[src/rtl/instr_fetch_unit.sv]
// instr_fetch_unit: single-outstanding instruction fetch with req/gnt/rvalid memory port and output FIFO
module instr_fetch_unit #(
  parameter int XLEN = 32,
  parameter int FIFO_DEPTH = 2
) (
  input  logic            CLK,
  input  logic            RST_N,
  input  logic [XLEN-1:0] PC,
  output logic            PC_ADV,
  input  logic            FLUSH,
  output logic            IMEM_REQ,
  output logic [XLEN-1:0] IMEM_ADDR,
  input  logic            IMEM_GNT,
  input  logic            IMEM_RVALID,
  input  logic [31:0]     IMEM_RDATA,
  output logic            INSTR_VALID,
  input  logic            INSTR_READY,
  output logic [31:0]     INSTR,
  output logic [XLEN-1:0] INSTR_PC,
  output logic            FETCH_MISALIGN
);
  localparam int AW = $clog2(FIFO_DEPTH);
  typedef enum logic [1:0] {IDLE, WAIT, DRAIN} state_t;
  state_t state_q, state_d;
  logic [XLEN-1:0] req_pc_q, req_pc_d;
  logic misalign_q, misalign_d;
  logic [AW-1:0] wr_ptr_q, wr_ptr_d, rd_ptr_q, rd_ptr_d;
  logic [AW:0] count_q, count_d;
  logic [31:0] instr_mem_q [FIFO_DEPTH];
  logic [XLEN-1:0] pc_mem_q [FIFO_DEPTH];
  logic push, pop, grant;
  // request is gated by reset so all outputs read 0 while RST_N is held low
  assign IMEM_REQ = RST_N && state_q == IDLE && !FLUSH && PC[1:0] == 2'b00 && !misalign_q
                    && count_q < (AW+1)'(FIFO_DEPTH);
  assign IMEM_ADDR = IMEM_REQ ? PC : '0;
  assign grant = IMEM_REQ && IMEM_GNT;
  assign PC_ADV = grant;
  assign FETCH_MISALIGN = misalign_q;
  assign INSTR_VALID = count_q != '0;
  assign INSTR = INSTR_VALID ? instr_mem_q[rd_ptr_q] : '0;
  assign INSTR_PC = INSTR_VALID ? pc_mem_q[rd_ptr_q] : '0;
  assign push = state_q == WAIT && IMEM_RVALID && !FLUSH;
  assign pop = INSTR_VALID && INSTR_READY;
  always_comb begin
    state_d = state_q;
    req_pc_d = grant ? PC : req_pc_q;
    unique case (state_q)
      IDLE:    state_d = grant ? WAIT : IDLE;
      WAIT:    state_d = IMEM_RVALID ? IDLE : (FLUSH ? DRAIN : WAIT);
      DRAIN:   state_d = IMEM_RVALID ? IDLE : DRAIN;
      default: state_d = IDLE;
    endcase
    misalign_d = FLUSH ? 1'b0 : (misalign_q || (state_q == IDLE && PC[1:0] != 2'b00));
    count_d = FLUSH ? '0 : count_q + (AW+1)'(push) - (AW+1)'(pop);
    wr_ptr_d = FLUSH ? '0 : wr_ptr_q + AW'(push);
    rd_ptr_d = FLUSH ? '0 : rd_ptr_q + AW'(pop);
  end
  always_ff @(posedge CLK) begin
    if (!RST_N) begin
      state_q <= IDLE;
      req_pc_q <= '0;
      misalign_q <= 1'b0;
      count_q <= '0;
      wr_ptr_q <= '0;
      rd_ptr_q <= '0;
    end else begin
      state_q <= state_d;
      req_pc_q <= req_pc_d;
      misalign_q <= misalign_d;
      count_q <= count_d;
      wr_ptr_q <= wr_ptr_d;
      rd_ptr_q <= rd_ptr_d;
    end
  end
  always_ff @(posedge CLK) begin
    if (RST_N && push) begin
      instr_mem_q[wr_ptr_q] <= IMEM_RDATA;
      pc_mem_q[wr_ptr_q] <= req_pc_q;
    end
  end
endmodule
[config.mk]
export PLATFORM = ihp-sg13g2
export DESIGN_NAME = instr_fetch_unit
export DESIGN_NICKNAME = d
export VERILOG_FILES = /design/src/rtl/instr_fetch_unit.sv
export SDC_FILE = /design/constraint.sdc
export NUM_CORES = 1
export LEC_CHECK = 0
export ABC_CLOCK_PERIOD_IN_PS = 1100
export BUFFER_PORTS_ARGS = -buffer_cell sg13g2_buf_2
export CAP_MARGIN = 20
export CELL_PAD_IN_SITES_DETAIL_PLACEMENT = 1
export CELL_PAD_IN_SITES_GLOBAL_PLACEMENT = 2
export CORE_UTILIZATION = 34
export DETAILED_ROUTE_END_ITERATION = 8
export PLACE_DENSITY = 0.76
export SETUP_SLACK_MARGIN = 0.2
export SLEW_MARGIN = 40
export SYNTH_ARGS = -nofsm -noshare
export SYNTH_HDL_FRONTEND = slang
export SYNTH_SLANG_ARGS = --single-unit
[constraint.sdc]
create_clock -name CLK -period 1.1 [get_ports CLK]
set_input_delay 0.22 -clock CLK [delete_from_list [all_inputs] [get_ports CLK]]
set_output_delay 0.22 -clock CLK [all_outputs]
set_load 0.02 [all_outputs]
[ihp-sg13g2_excerpts/config.mk]
# Some lines of ihp-sg13g2/config.mk
# A value set with ?= is a default, which the design's own settings replace.
export DONT_USE_CELLS += \
sg13g2_lgcp_1 \
sg13g2_sighold \
sg13g2_slgcp_1 \
sg13g2_dfrbp_2
export IO_PLACER_V ?= Metal2
export IO_PLACER_H ?= Metal3
export CORE_MARGIN ?= 17.5
export PLACE_DENSITY ?= 0.65
export MIN_ROUTING_LAYER    ?= Metal2
export MAX_ROUTING_LAYER    ?= Metal5
[ihp-sg13g2_excerpts/tech.lef]
# Some lines of ihp-sg13g2/lef/sg13g2_tech.lef
LAYER Metal2
  TYPE ROUTING ;
  DIRECTION VERTICAL ;
  PITCH 0.48 ;
  WIDTH 0.20 ;
END Metal2
LAYER Metal3
  TYPE ROUTING ;
  DIRECTION HORIZONTAL ;
  PITCH 0.42 ;
  WIDTH 0.20 ;
END Metal3
LAYER Metal4
  TYPE ROUTING ;
  DIRECTION VERTICAL ;
  PITCH 0.48 ;
  WIDTH 0.20 ;
END Metal4
LAYER Metal5
  TYPE ROUTING ;
  DIRECTION HORIZONTAL ;
  PITCH 0.42 ;
  WIDTH 0.20 ;
END Metal5
# Some lines of ihp-sg13g2/lef/sg13g2_stdcell.lef
SITE CoreSite
  CLASS CORE ;
  SIZE 0.48 BY 3.78 ;
END CoreSite
[ihp-sg13g2_excerpts/setRC.tcl]
# Some lines of ihp-sg13g2/setRC.tcl
# Resistance in kohm and capacitance in pF, per um of wire. Final timing uses extracted values instead.
set_layer_rc -layer Metal2 -resistance 2.53519E-03 -capacitance 1.69121E-04
set_layer_rc -layer Metal3 -resistance 1.54329E-03 -capacitance 1.82832E-04
set_layer_rc -layer Metal4 -resistance 6.31424E-04 -capacitance 1.66454E-04
set_layer_rc -layer Metal5 -resistance 6.84051E-04 -capacitance 8.57431E-05
set_wire_rc -signal -resistance 2.07259E-03 -capacitance 1.73072E-04
set_wire_rc -clock -resistance 2.48603E-03 -capacitance 1.44812E-04
[ihp-sg13g2_excerpts/cells.lib]
/* An excerpt, not the whole library; the values are those that the flow read. It holds, for a
   selection of cell families, the type with the most total area after synthesis of run 1. It also
   covers part of the worst setup path after synthesis of run 1. Delay tables are given for some
   arcs of that path. Other cells, attributes and tables are omitted. */
/* ihp-sg13g2/lib/sg13g2_stdcell_typ_1p20V_25C.lib */
library (sg13g2_stdcell_typ_1p20V_25C) {
  delay_model : table_lookup;
  capacitive_load_unit (1,pf);
  leakage_power_unit : "1pW";
  time_unit : "1ns";
  voltage_unit : "1V";
  nom_temperature : 25;
  nom_voltage : 1.2;
  operating_conditions (sg13g2_stdcell_typ_1p20V_25C) {
    process : 1;
    temperature : 25;
    voltage : 1.2;
  }
  lu_table_template (TIMING_DELAY_7x7ds1) {
    variable_1 : input_net_transition;
    variable_2 : total_output_net_capacitance;
  }
  cell (sg13g2_a21oi_1) {
    area : 9.072;
    cell_leakage_power : 114.477;
    pin (Y) {
      direction : "output";
      function : "!((A1*A2)+B1)";
      max_capacitance : 0.3;
    }
    pin (A1) {
      direction : "input";
      capacitance : 0.00301392;
    }
    pin (A2) {
      direction : "input";
      capacitance : 0.00304949;
    }
    pin (B1) {
      direction : "input";
      capacitance : 0.00287829;
    }
  }
  cell (sg13g2_and2_1) {
    area : 9.072;
    pin (X) {
      direction : "output";
      function : "(A*B)";
      max_capacitance : 0.3;
      timing () {
        related_pin : "B";
        timing_sense : positive_unate;
        timing_type : combinational;
        cell_rise (TIMING_DELAY_7x7ds1) {
          index_1 ("0.0186, 0.0966, 0.174, 0.3294, 0.6408, 1.263, 2.5074");
          index_2 ("0.001, 0.0234, 0.039, 0.0648, 0.108, 0.18, 0.3");
          values ( \
            "0.0708644, 0.139707, 0.183297, 0.254913, 0.374553, 0.573992, 0.906072", \
            "0.101782, 0.171414, 0.21506, 0.286705, 0.406499, 0.60576, 0.938076", \
            "0.12286, 0.19369, 0.237393, 0.309169, 0.428788, 0.628273, 0.960245", \
            "0.153264, 0.226618, 0.270243, 0.341977, 0.461873, 0.661303, 0.993491", \
            "0.194895, 0.275986, 0.319144, 0.390797, 0.510158, 0.709518, 1.04161", \
            "0.249501, 0.343695, 0.388548, 0.460117, 0.57928, 0.778562, 1.11102", \
            "0.321032, 0.436225, 0.485923, 0.559083, 0.679413, 0.879465, 1.2122" \
          );
        }
      }
    }
    pin (A) {
      direction : "input";
      capacitance : 0.00254256;
    }
    pin (B) {
      direction : "input";
      capacitance : 0.00253612;
    }
  }
  cell (sg13g2_buf_1) {
    area : 7.2576;
    pin (X) {
      direction : "output";
      function : "A";
      max_capacitance : 0.3;
      timing () {
        related_pin : "A";
        timing_sense : positive_unate;
        timing_type : combinational;
        cell_rise (TIMING_DELAY_7x7ds1) {
          index_1 ("0.0186, 0.0966, 0.174, 0.3294, 0.6408, 1.263, 2.5074");
          index_2 ("0.001, 0.0234, 0.039, 0.0648, 0.108, 0.18, 0.3");
          values ( \
            "0.0497009, 0.115315, 0.158891, 0.230819, 0.350969, 0.551218, 0.884669", \
            "0.0829743, 0.149228, 0.192875, 0.26469, 0.385024, 0.585176, 0.91895", \
            "0.103788, 0.170779, 0.214343, 0.286279, 0.406452, 0.606907, 0.940268", \
            "0.132908, 0.202704, 0.246186, 0.317797, 0.437829, 0.63809, 0.971759", \
            "0.172056, 0.249008, 0.292117, 0.363637, 0.483223, 0.683356, 1.01661", \
            "0.224761, 0.315172, 0.358203, 0.429152, 0.5489, 0.747993, 1.08054", \
            "0.295565, 0.406667, 0.45348, 0.525325, 0.64542, 0.845755, 1.1786" \
          );
        }
      }
    }
    pin (A) {
      direction : "input";
      capacitance : 0.00226339;
    }
  }
  cell (sg13g2_dfrbpq_1) {
    area : 48.9888;
    cell_leakage_power : 510.516;
    pin (Q) {
      direction : "output";
      function : "IQ";
      max_capacitance : 0.3;
    }
    pin (CLK) {
      direction : "input";
      capacitance : 0.00276968;
    }
    pin (D) {
      direction : "input";
      capacitance : 0.00141962;
    }
    pin (RESET_B) {
      direction : "input";
      capacitance : 0.00508666;
    }
    ff (IQ,IQN) {
      clear : "RESET_B'";
      clocked_on : "CLK";
      next_state : "D";
    }
  }
  cell (sg13g2_mux2_1) {
    area : 18.144;
    cell_leakage_power : 246.339;
    pin (X) {
      direction : "output";
      function : "(!S*A0)+(S*A1)";
      max_capacitance : 0.3;
    }
    pin (A0) {
      direction : "input";
      capacitance : 0.00278055;
    }
    pin (A1) {
      direction : "input";
      capacitance : 0.00288461;
    }
    pin (S) {
      direction : "input";
      capacitance : 0.00505031;
    }
  }
  cell (sg13g2_nand2_1) {
    area : 7.2576;
    cell_leakage_power : 81.2456;
    pin (Y) {
      direction : "output";
      function : "!(A*B)";
      max_capacitance : 0.3;
    }
    pin (A) {
      direction : "input";
      capacitance : 0.00288593;
    }
    pin (B) {
      direction : "input";
      capacitance : 0.00297812;
    }
  }
}
**Use of the excerpt's cells after synthesis of run 1**

Instances and area:

| library cell | count | area of all instances (sq um) |
|---|---|---|
| dfrbpq_1 | 167 | 8,181.1 |
| mux2_1 | 129 | 2,340.6 |
| nand2_1 | 125 | 907.2 |
| a21oi_1 | 68 | 616.9 |
| and2_1 | 30 | 272.2 |
| buf_1 | 31 | 225.0 |
| other types (22) | 153 | 1,442.4 |
| all cells | 703 | 13,985.4 |

**Cell delays on the worst setup path before layout of run 1**

Ideal clock, no wire load.

- Path kind: input port to output port
- Arrival at the input port: 0.2200 ns

Arcs:

| library cell | pins | edges | input slew (ns) | output load (pF) | arc delay (ns) | output arrival (ns) |
|---|---|---|---|---|---|---|
| buf_2 | A -> X | rise -> rise | 0.0000 | 0.0160 | 0.0701 | 0.2901 |
| nand2b_1 | B -> Y | rise -> fall | 0.0435 | 0.0036 | 0.0565 | 0.3466 |
| buf_4 | A -> X | fall -> fall | 0.0380 | 0.0272 | 0.0900 | 0.4366 |
| nor3_2 | A -> Y | fall -> rise | 0.0360 | 0.0154 | 0.1400 | 0.5766 |
| buf_1 | A -> X | rise -> rise | 0.1346 | 0.0433 | 0.2154 | 0.7920 |
| and2_1 | B -> X | rise -> rise | 0.1843 | 0.0200 | 0.1851 | 0.9771 |

- Arrival: 0.9771 ns
- Data required time: 0.8800 ns
- Path slack: -0.0971 ns

==> results of run 1 <==
[flip-flops by register name (all words and copies together), names as in the netlist]
| signal | count |
|---|---|
| state_q | 2 |
| req_pc_q | 32 |
| rd_ptr_q | 1 |
| pc_mem_q | 64 |
| FETCH_MISALIGN | 1 |
| wr_ptr_q | 1 |
| instr_mem_q | 64 |
| count_q | 2 |
[cells by family after synthesis]
family | synth area share
AOI/OAI and AO/OA | 0.0646
xor gates and xnor gates | 0.00311
buffers and inverters | 0.0345
DFF | 0.585
muxes | 0.167
other | 0.00104
and+or+nand+nor | 0.144
[power breakdown]
part	switching [W]	internal (W)
Combinational	0.000226	0.000238
Clock	0.00203	0.00433
Sequential	0.0000319	0.00834
Total	0.00229	0.0129
[per-stage QoR]
step                hold WS (ps)  cell area [µm²]  std cells  power [W]
floorplan                    278            15900        870    0.00862
global placement             298            18200       1086    0.00878
detailed placement           299            18200       1087    0.00878
CTS                         1.30            22900       1185     0.0153
global route                2.35            23200       1198     0.0156
finish                      20.6            23200       1198     0.0152
[area by class of cell]
cell class / instances / area [µm²]
Fill cell: 2407 / 17300
Sequential cell: 167 / 8190
Timing Repair Buffer: 325 / 6370
Multi-Input combinational cell: 477 / 5830
Clock buffer: 49 / 1500
Tie cell: 169 / 1230
Inverter: 4 / 39.9
Clock inverter: 7 / 38.1
[synthesized netlist by cell type]
cell type and n:
sg13g2_a21oi_1 68, sg13g2_a221oi_1 1, sg13g2_and2_1 30, sg13g2_and3_1 3
sg13g2_buf_1 31, sg13g2_buf_2 18, sg13g2_buf_4 3, sg13g2_buf_8 1
sg13g2_dfrbpq_1 167, sg13g2_inv_1 3, sg13g2_inv_4 1, sg13g2_mux2_1 129
sg13g2_nand2_1 125, sg13g2_nand2_2 1, sg13g2_nand2b_1 66, sg13g2_nand3b_1 1
sg13g2_nor2_1 9, sg13g2_nor2b_1 3, sg13g2_nor3_1 4, sg13g2_nor3_2 1
sg13g2_nor4_1 1, sg13g2_o21ai_1 30, sg13g2_or2_1 1, sg13g2_or4_1 1
sg13g2_tiehi 1, sg13g2_tielo 1, sg13g2_xnor2_1 2, sg13g2_xor2_1 1
[final timing paths]
path	to	slack, ps	depth (start not counted)
max	IMEM_ADDR[16]	-390	6
min	req_pc_q[30]	20	3
max reg2reg	state_q[0]	-380	12
min reg2reg	req_pc_q[0]	300	1
[layer usage]
metal	vias up	track usage	share of wire	wire [µm]
Metal5	-	0	0	0
Metal4	0	0	0.0020	65
Metal3	14	0.122	0.44	14100
Metal2	2574	0.181	0.56	17600
Metal1	3323	-	-	-
[worst max-delay path: cells and delay by family (launching register included)]
kind / cells / cell delay, ps
buffers and inverters: 3 / 290
DFF: 1 / 190
and+or+nand+nor: 3 / 440
[cells in the final DEF (no fill, tap or decap)]
cell type             Yosys  routed
sg13g2_tielo              1       2
sg13g2_dfrbpq_2           0       5
sg13g2_nor2_1             9       8
sg13g2_nand2_1          125     103
sg13g2_and2_2             0      29
sg13g2_buf_4              3       6
sg13g2_dlygate4sd3_1      0      16
sg13g2_a21oi_1           68       3
sg13g2_buf_1             31      38
sg13g2_buf_2             18      89
sg13g2_nand2_2            1      23
sg13g2_nor2b_1            3       3
sg13g2_xor2_1             1       1
sg13g2_nand2b_1          66      66
sg13g2_inv_4              1       1
sg13g2_nor2_2             0       1
sg13g2_o21ai_1           30      30
sg13g2_mux2_1           129     129
sg13g2_inv_1              3       9
sg13g2_xnor2_1            2       2
sg13g2_nor3_2             1       4
sg13g2_tiehi              1     167
sg13g2_inv_8              0       1
sg13g2_or2_1              1       1
sg13g2_or4_1              1       1
sg13g2_dfrbpq_1         167     162
sg13g2_and2_1            30       1
sg13g2_nor4_2             0       1
sg13g2_buf_8              1     173
sg13g2_and3_1             3       3
sg13g2_a221oi_1           1       1
sg13g2_buf_16             0      52
sg13g2_a21oi_2            0      65
sg13g2_nand3b_1           1       1
sg13g2_nor3_1             4       1
[repair_timing]
action                                  4_1_cts  5_1_grt
endpoints found under the setup margin      261      264
pin swaps                                    33        7
hold endpoints to repair                     13        3
setup buffers                                29       10
gates resized for setup                     228       19
hold buffers                                 13        3
==> results.md, run 1 <==
- The synthesized design spends more area on one cell type than any other, namely sg13g2_dfrbpq_1.
- After routing, the total negative slack on setup checks comes to -47080 ps.
- The routed wire length per instance is 26.5 µm.
- The half-perimeter wire length after placement is 23300 µm.
- The DRC marker count from the first detailed-route iteration is 155.
- The clock buffer count from CTS is 49.
- The utilization after layout is 0.573.
- Setup repair after global routing could not meet its margin everywhere.
- The overall routing resource usage is 0.0744.
- The slowest stage of the critical path is the sg13g2_or4_1 cell.
- Tracing the worst setup path back leads to its startpoint at state_q[0].
- The number of max-cap violations is 0.
- The achievable clock frequency is 0.671 GHz.
- For this run, design rule violations remaining after detail routing come to 0.
- For this run, the number of Yosys warnings is 1.
- The well tap count is 0.
- Synthesis handed over a netlist of 703 instances.
- The checks that failed: fanout limit, setup timing.
- The transition time of the tightest slew-check pin is 174 ps.
- The number of H-tree levels is 5.
- The count of standard-cell rows is 53.
- The number of antenna violations at the first check in global routing is 0.
- The static leakage is 1230 nW.
- The final weighted congestion in routability-driven placement is 0.527.
- The clock sink count is 167.
- The worst setup path is of the flop to primary output kind.
- The clock reaches the later pin of the worst-skew pair after 370 ps.
- The maximum vdd ir drop is 0.0113 V.
- For this run, the register share of the synthesized area comes to 0.585.
- STA classifies the critical path endpoint as a primary output.
- The run finished, with violations left.
- TritonCTS built the clock tree.
- The clock tree root buffer cell is sg13g2_buf_8.
- The critical path startpoint category is a flop.
- The number of max-fanout violations in the final report came to 1.
- The worst slack after detailed placement is -344 ps.
- The via count of the first global-routing pass came to 6849.
- Of the post-synthesis cell area, the dominant cell type holds 0.585.
- Wires add up to 31800 µm.
- Dividing the synthesized area by the synthesized cell count gives 19.9 µm².
- The die height is 238 µm.
- Entering global routing, the biggest net connects 17 pins.
- In the post-route analysis, the smallest setup slack over all paths is -390 ps.
- The count of final hold-check violations is 0.
- The total overflow left after global routing is 0.
- The cell type with the highest occurrence count on the critical path is sg13g2_buf_8.
- Buffers placed on the I/O ports in this run total 167.
- Ranked by total cell area, the synthesized netlist is headed by sg13g2_dfrbpq_1, sg13g2_mux2_1, sg13g2_nand2_1, sg13g2_a21oi_1, sg13g2_nand2b_1.
- The detail route stage leaves a number of antenna-violating nets equal to 0.
- During I/O placement, the number of pins put on the boundary was 170.
- For the final database, setup skew stands at 6.27 ps.
- The die is 238 µm wide.
- Walking the worst path, the cells encountered are or4_1 -> nor3_2 -> buf_8 -> buf_2 -> and2_2 -> buf_8.
- The first-pass iteration count of the detailed router is 4.
- Data on the critical path is required at its endpoint by 880 ps.
- The number of antenna diodes in the final layout is 0.
- The placeable core region is 0.0405 mm².
- Headroom to the max-slew limit came out at 0.930.
- The final-report max-slew violation count came to 0.
- The shortest clock period the worst path allows after layout is 1490 ps.
- Of the available clock period, the critical path in the final layout requires 1.35.
- Along the worst path, the maximum fanout reaches 8.
- In this run the deepest clock path goes through 3 buffers.
- At the worst endpoint, the arrival time is 1270 ps.
- The synthesized cell area is 0.0140 mm².
- After detailed routing, the number of vias per cell comes to 4.93.
- The delay contributed by the slowest stage of the critical path is 210 ps.
- Setup violations remaining at the end of the flow were counted as 258.
- The area growth from synthesis to layout is 65.9%.
- After clock tree synthesis, the clock-pin slew on the worst setup and hold paths is 30 ps.
- The worst hold path begins at PC[30].
- The routed layout has 5911 vias.
- The starting density of the core is 0.345.
- The class of the tightest hold or removal check is primary input to flop.
- The distinct cell type count after synthesis is 28.
- In the final layout, the share of cells above drive strength 1 is 0.376.
- The total number of nets in the final design is 1263.
- In this run, synthesis produced a sequential element count of 167.
- The first global-routing pass estimated 49300 µm of wire.
- The floorplan step defined a die boundary enclosing 0.0566 mm².
- The areal power density over the cells is 655 mW/mm².
- The critical register-to-register path startpoint is state_q[0].
(Power assumes the default switching activity.)
==> run 2, diff against run 1 <==
Settings changed: ABC_AREA set to 1, CORE_UTILIZATION 34 to 32, PLACE_DENSITY 0.76 to 0.77.
==> run 2 against run 1 <==
The run still ends with fanout limit, setup timing unresolved. Die area is 6.1% higher. Global-route usage is 0.32 points lower. Sequential share of layout area barely moved. Worst hold slack gained 17 ps. Via count increased by 18%. Non-clock buffer count up 19. Synthesized cell count is 31% higher. Design area about the same. Critical path depth rose by 1. Area after synthesis is 0.83% higher. Flip-flop and latch count unchanged. Highest routed layer unchanged.
==> results.md, run 2 <==
- The number of max-fanout violations in the final report is 1 (unchanged).
- The die height is 245 µm (was 238 µm).
- The share of the clock period used by the worst path came to 1.33 (was 1.35).
- The DRC marker count from the first detailed-route iteration is 261 (was 155).
- The total inserted antenna cells is 0 (unchanged).
- The max-slew headroom at the worst pin came to 0.912 (was 0.930).
- The post-synthesis cell type with the largest combined area is sg13g2_dfrbpq_1 (unchanged).
- The critical register-to-register path startpoint is state_q[1] (was state_q[0]).
- The starting density of the core came to 0.324 (was 0.345).
- The die area came to 0.0600 mm² (was 0.0566 mm²).
- The well tap count is 0 (unchanged).
- The remaining number of nets flagged by the antenna check after routing is 0 (unchanged).
- The sequential cell area is 0.00819 mm² (unchanged).
- The worst hold path depth came to 3 (unchanged).
- The TritonCTS clock tree is done (unchanged).
- The number of buffers on the longest clock path came to 3 (unchanged).
- The critical path startpoint category is a flop (unchanged).
- The number of primary I/O pins was 170 (unchanged).
- The placeable core region is 0.0435 mm² (was 0.0405 mm²).
- The total number of nets in the final design came to 1487 (was 1263).
- The first-pass GRT wire length is 50900 µm (was 49300 µm).
- The number of H-tree levels is 5 (unchanged).
- The class of the tightest hold or removal check is primary input to flop (unchanged).
- The worst-case setup margin in the final layout is -363 ps (was -390 ps).
- The minimum hold slack came to 37.5 ps (was 20.6 ps).
- The sequential fraction of the synthesis area is 0.580 (was 0.585).
- The routed via count is 6979 (was 5911).
- Largest cells by area after synthesis: sg13g2_dfrbpq_1, sg13g2_o21ai_1, sg13g2_nand2_1, sg13g2_inv_1, sg13g2_a21oi_1 (was sg13g2_dfrbpq_1, sg13g2_mux2_1, sg13g2_nand2_1, sg13g2_a21oi_1, sg13g2_nand2b_1).
- The final-report max-slew violation count is 0 (unchanged).
- Violations in the final reports: fanout limit, setup timing (unchanged).
- The worst path required time is 880 ps (about the same).
- The pin count of the biggest net entering global routing is 17 (unchanged).
- The distinct cell type count after synthesis is 24 (was 28).
- The half-perimeter wire length after placement was 24700 µm (was 23300 µm).
- The number of antenna violations at the first check in global routing is 0 (unchanged).
- The clock edge transition at the registers on the reported setup and hold paths is 30 ps (about the same).
- The number of max-cap violations is 0 (unchanged).
- The total non-filler cell area in the finished layout is 0.0232 mm² (about the same).
- The count of standard-cell rows is 55 (was 53).
- The fraction of power consumed by sequential logic is 0.550 (was 0.551).
- The cell area reported after detailed placement is 0.0187 mm² (was 0.0182 mm²).
- The post-synthesis area per instance came to 15.4 µm² (was 19.9 µm²).
- The highest net fanout along the worst path was 8 (unchanged).
- The internal portion of total power is 0.0129 W (about the same).
- The routed wire length on Metal3 is 15000 µm (was 14100 µm).
- The capturing element of the worst setup path was IMEM_ADDR[8] (was IMEM_ADDR[16]).
- The first-pass iteration count of the detailed router is 4 (unchanged).
- The relative area change from synthesis to final layout was 64.3% (was 65.9%).
- The x dimension of the die is 245 µm (was 238 µm).
- The static leakage was 1360 nW (was 1230 nW).
- The net switching component of the power is 0.00232 W (was 0.00229 W).
- The number of vias per cell after detailed routing came to 4.91 (was 4.93).
- The most common cell after layout, fill and taps aside is sg13g2_o21ai_1 (was sg13g2_buf_8).
- The overall overflow remaining after global route is 0 (unchanged).
- The final weighted congestion in routability-driven placement was 0.549 (was 0.527).
- The routed wire length per instance is 23.4 µm (was 26.5 µm).
- The critical path data arrival time is 1240 ps (was 1270 ps).
- The synthesized cell area is 0.0141 mm² (was 0.0140 mm²).
- The setup clock skew after layout is 6.93 ps (was 6.27 ps).
- The most common flop cell mapped by yosys is sg13g2_dfrbpq_1 (unchanged).
- The filler cell count in the final layout is 2828 (was 2407).
- Outcome: finished, violations left (unchanged).
- The worst setup slack for register-to-register paths was -200 ps (was -380 ps).
- The portion of total power attributed to combinational logic is 0.031 (about the same).
- The areal power density over the cells is 656 mW/mm² (was 655 mW/mm²).
- The portion of total power attributed to the clock network was 0.419 (about the same).
- The count of port buffers added during placement came to 167 (unchanged).
- The achievable clock frequency is 0.683 GHz (was 0.671 GHz).
- Commonest cells after routing, fill and taps aside: sg13g2_o21ai_1, sg13g2_tiehi, sg13g2_buf_8 (was sg13g2_buf_8, sg13g2_tiehi, sg13g2_dfrbpq_1).
- The critical path class is flop to primary output (unchanged).
- The most repeated cell in the gate-level netlist after synthesis is sg13g2_o21ai_1 (was sg13g2_dfrbpq_1).
- The count of state elements after synthesis is 167 (unchanged).
- The clock sink count is 167 (unchanged).
- The worst setup path startpoint is state_q[0] (unchanged).
- The multi-input combinational cell area is 0.00536 mm² (was 0.00583 mm²).
- The shortest clock period the worst path allows after layout is 1460 ps (was 1490 ps).
- The transition time of the tightest slew-check pin was 221 ps (was 174 ps).
- The category of the worst setup path capture point was a primary output (unchanged).
- The maximum vdd ir drop is 0.0183 V (was 0.0113 V).
- Setup repair after global routing missed its margin: yes (unchanged).
- The Metal4 wire length is 83 µm (was 65 µm).
- The share of Yosys cell area claimed by the top area cell type is 0.580 (was 0.585).
- The clock insertion delay at the later pin of the skew report is 370 ps (about the same).
- Most common library cells after synthesis: sg13g2_o21ai_1, sg13g2_dfrbpq_1, sg13g2_nand2_1, sg13g2_inv_1, sg13g2_a21oi_1 (was sg13g2_dfrbpq_1, sg13g2_mux2_1, sg13g2_nand2_1, sg13g2_a21oi_1, sg13g2_nand2b_1).
- The total wire length is 33300 µm (was 31800 µm).
- The switching power share of the total was 0.153 (was 0.151).
- The total routed wire length on the Metal2 layer is 18200 µm (was 17600 µm).
- The endpoint of the worst-slack reg-to-reg timing path is pc_mem_q[0][15] (was state_q[0]).
- The cell count of the worst reg-to-reg path came to 10 (was 12).
- The number of warnings reported in the yosys synthesis log is 1 (unchanged).
- The final count of negative-setup-slack endpoints is 259 (was 258).
- The clock buffer count from CTS is 49 (unchanged).
- Largest registers in the final layout: instr_mem_q: 64 flops, pc_mem_q: 64 flops, req_pc_q: 32 flops (unchanged).
- The clock tree root buffer cell is sg13g2_buf_8 (unchanged).
- The via count of the first global-routing pass was 7881 (was 6849).
- The detailed-route DRC error count came to 0 (unchanged).
- The fraction of final layout cells sized beyond drive strength 1 is 0.375 (was 0.376).
- The overall routing resource usage is 0.0713 (was 0.0744).
- The count of final hold-check violations came to 0 (unchanged).
- The synthesized netlist cell count came to 918 (was 703).
==> run 2: changes by cell type after synthesis, moves of 2 or more <==
| cell | delta |
|---|---|
| sg13g2_a21oi_1 | +2 |
| sg13g2_and3_1 | -3 |
| sg13g2_buf_2 | +9 |
| sg13g2_inv_1 | +133 |
| sg13g2_mux2_1 | -129 |
| sg13g2_nand2_1 | +20 |
| sg13g2_nand2b_1 | -66 |
| sg13g2_nand3_1 | +2 |
| sg13g2_nor2_1 | +56 |
| sg13g2_nor3_1 | +29 |
| sg13g2_o21ai_1 | +164 |
==> run 2: power groups by stage <==
stage	Clock (W)	Combinational [W]	Sequential, W
3_5_place_dp	0	0.000369	0.00843
5_1_grt	0.00680	0.000530	0.00836
2_1_floorplan	0	0.000207	0.00842
6_report	0.00636	0.000474	0.00836
4_1_cts	0.00651	0.000409	0.00835
3_3_place_gp	0	0.000364	0.00843
==> run 2: layer usage <==
| metal | vias to the layer above | part of all wire | track usage |
|---|---|---|---|
| Metal5 | - | 0 | 0 |
| Metal4 | 0 | 0.0025 | 0 |
| Metal1 | 3893 | - | - |
| Metal3 | 16 | 0.45 | 0.121 |
| Metal2 | 3070 | 0.55 | 0.169 |
==> run 2: worst min path at each step <==
stage | start | endpoint
global route | PC[4] | req_pc_q[4]
floorplan | rd_ptr_q | rd_ptr_q
finish | PC[30] | req_pc_q[30]
detailed placement | pc_mem_q[0][2] | pc_mem_q[0][2]
global placement | pc_mem_q[1][14] | pc_mem_q[1][14]
CTS | IMEM_RDATA[8] | instr_mem_q[1][8]
==> run 2: repair_timing <==
item | 4_1_cts | 5_1_grt
endpoints found under the hold margin | 0 | 1
pin swaps | 22 | 38
gates resized for setup | 119 | 161
hold buffers | 0 | 1
setup endpoints to repair | 261 | 263
setup buffers | 8 | 26
==> run 2: worst max-delay path, stage by stage, from the launching register on <==
cell and delay, ps:
sg13g2_dfrbpq_2 190, sg13g2_nor2_2 60, sg13g2_nand2_2 50, sg13g2_nor3_2 150, sg13g2_buf_2 140, sg13g2_buf_8 90
sg13g2_and2_2 110, sg13g2_buf_8 80
==> run 2: cells by family after synthesis <==
group,share of synthesized area
simple gates,0.155
compound gates,0.171
buf+inv,0.0917
flops,0.580
other cells,0.00103
xor+xnor,0.00103
==> run 2: cell type report <==
| type | count | area share |
|---|---|---|
| clock inverter | 7 | 0.00164 |
| sequential | 167 | 0.353 |
| tie | 169 | 0.0529 |
| timing repair buffer | 344 | 0.261 |
| clock buffer | 49 | 0.0649 |
| inverter | 138 | 0.0348 |
| multi-input combinational | 548 | 0.231 |
==> run 2: per-stage QoR <==
step | power [W] | worst slack [ps] | setup TNS [ps] | std cells | utilization
after detailed placement | 0.00880 | -191 | -19020 | 1331 | 0.430
after global routing | 0.0157 | -476 | -73410 | 1422 | 0.533
after floorplan | 0.00863 | 77.3 | 0 | 1085 | -
final | 0.0152 | -363 | -46440 | 1422 | 0.533
after CTS | 0.0153 | -395 | -35640 | 1395 | 0.493
after global placement | 0.00879 | -164 | -16220 | 1331 | 0.430
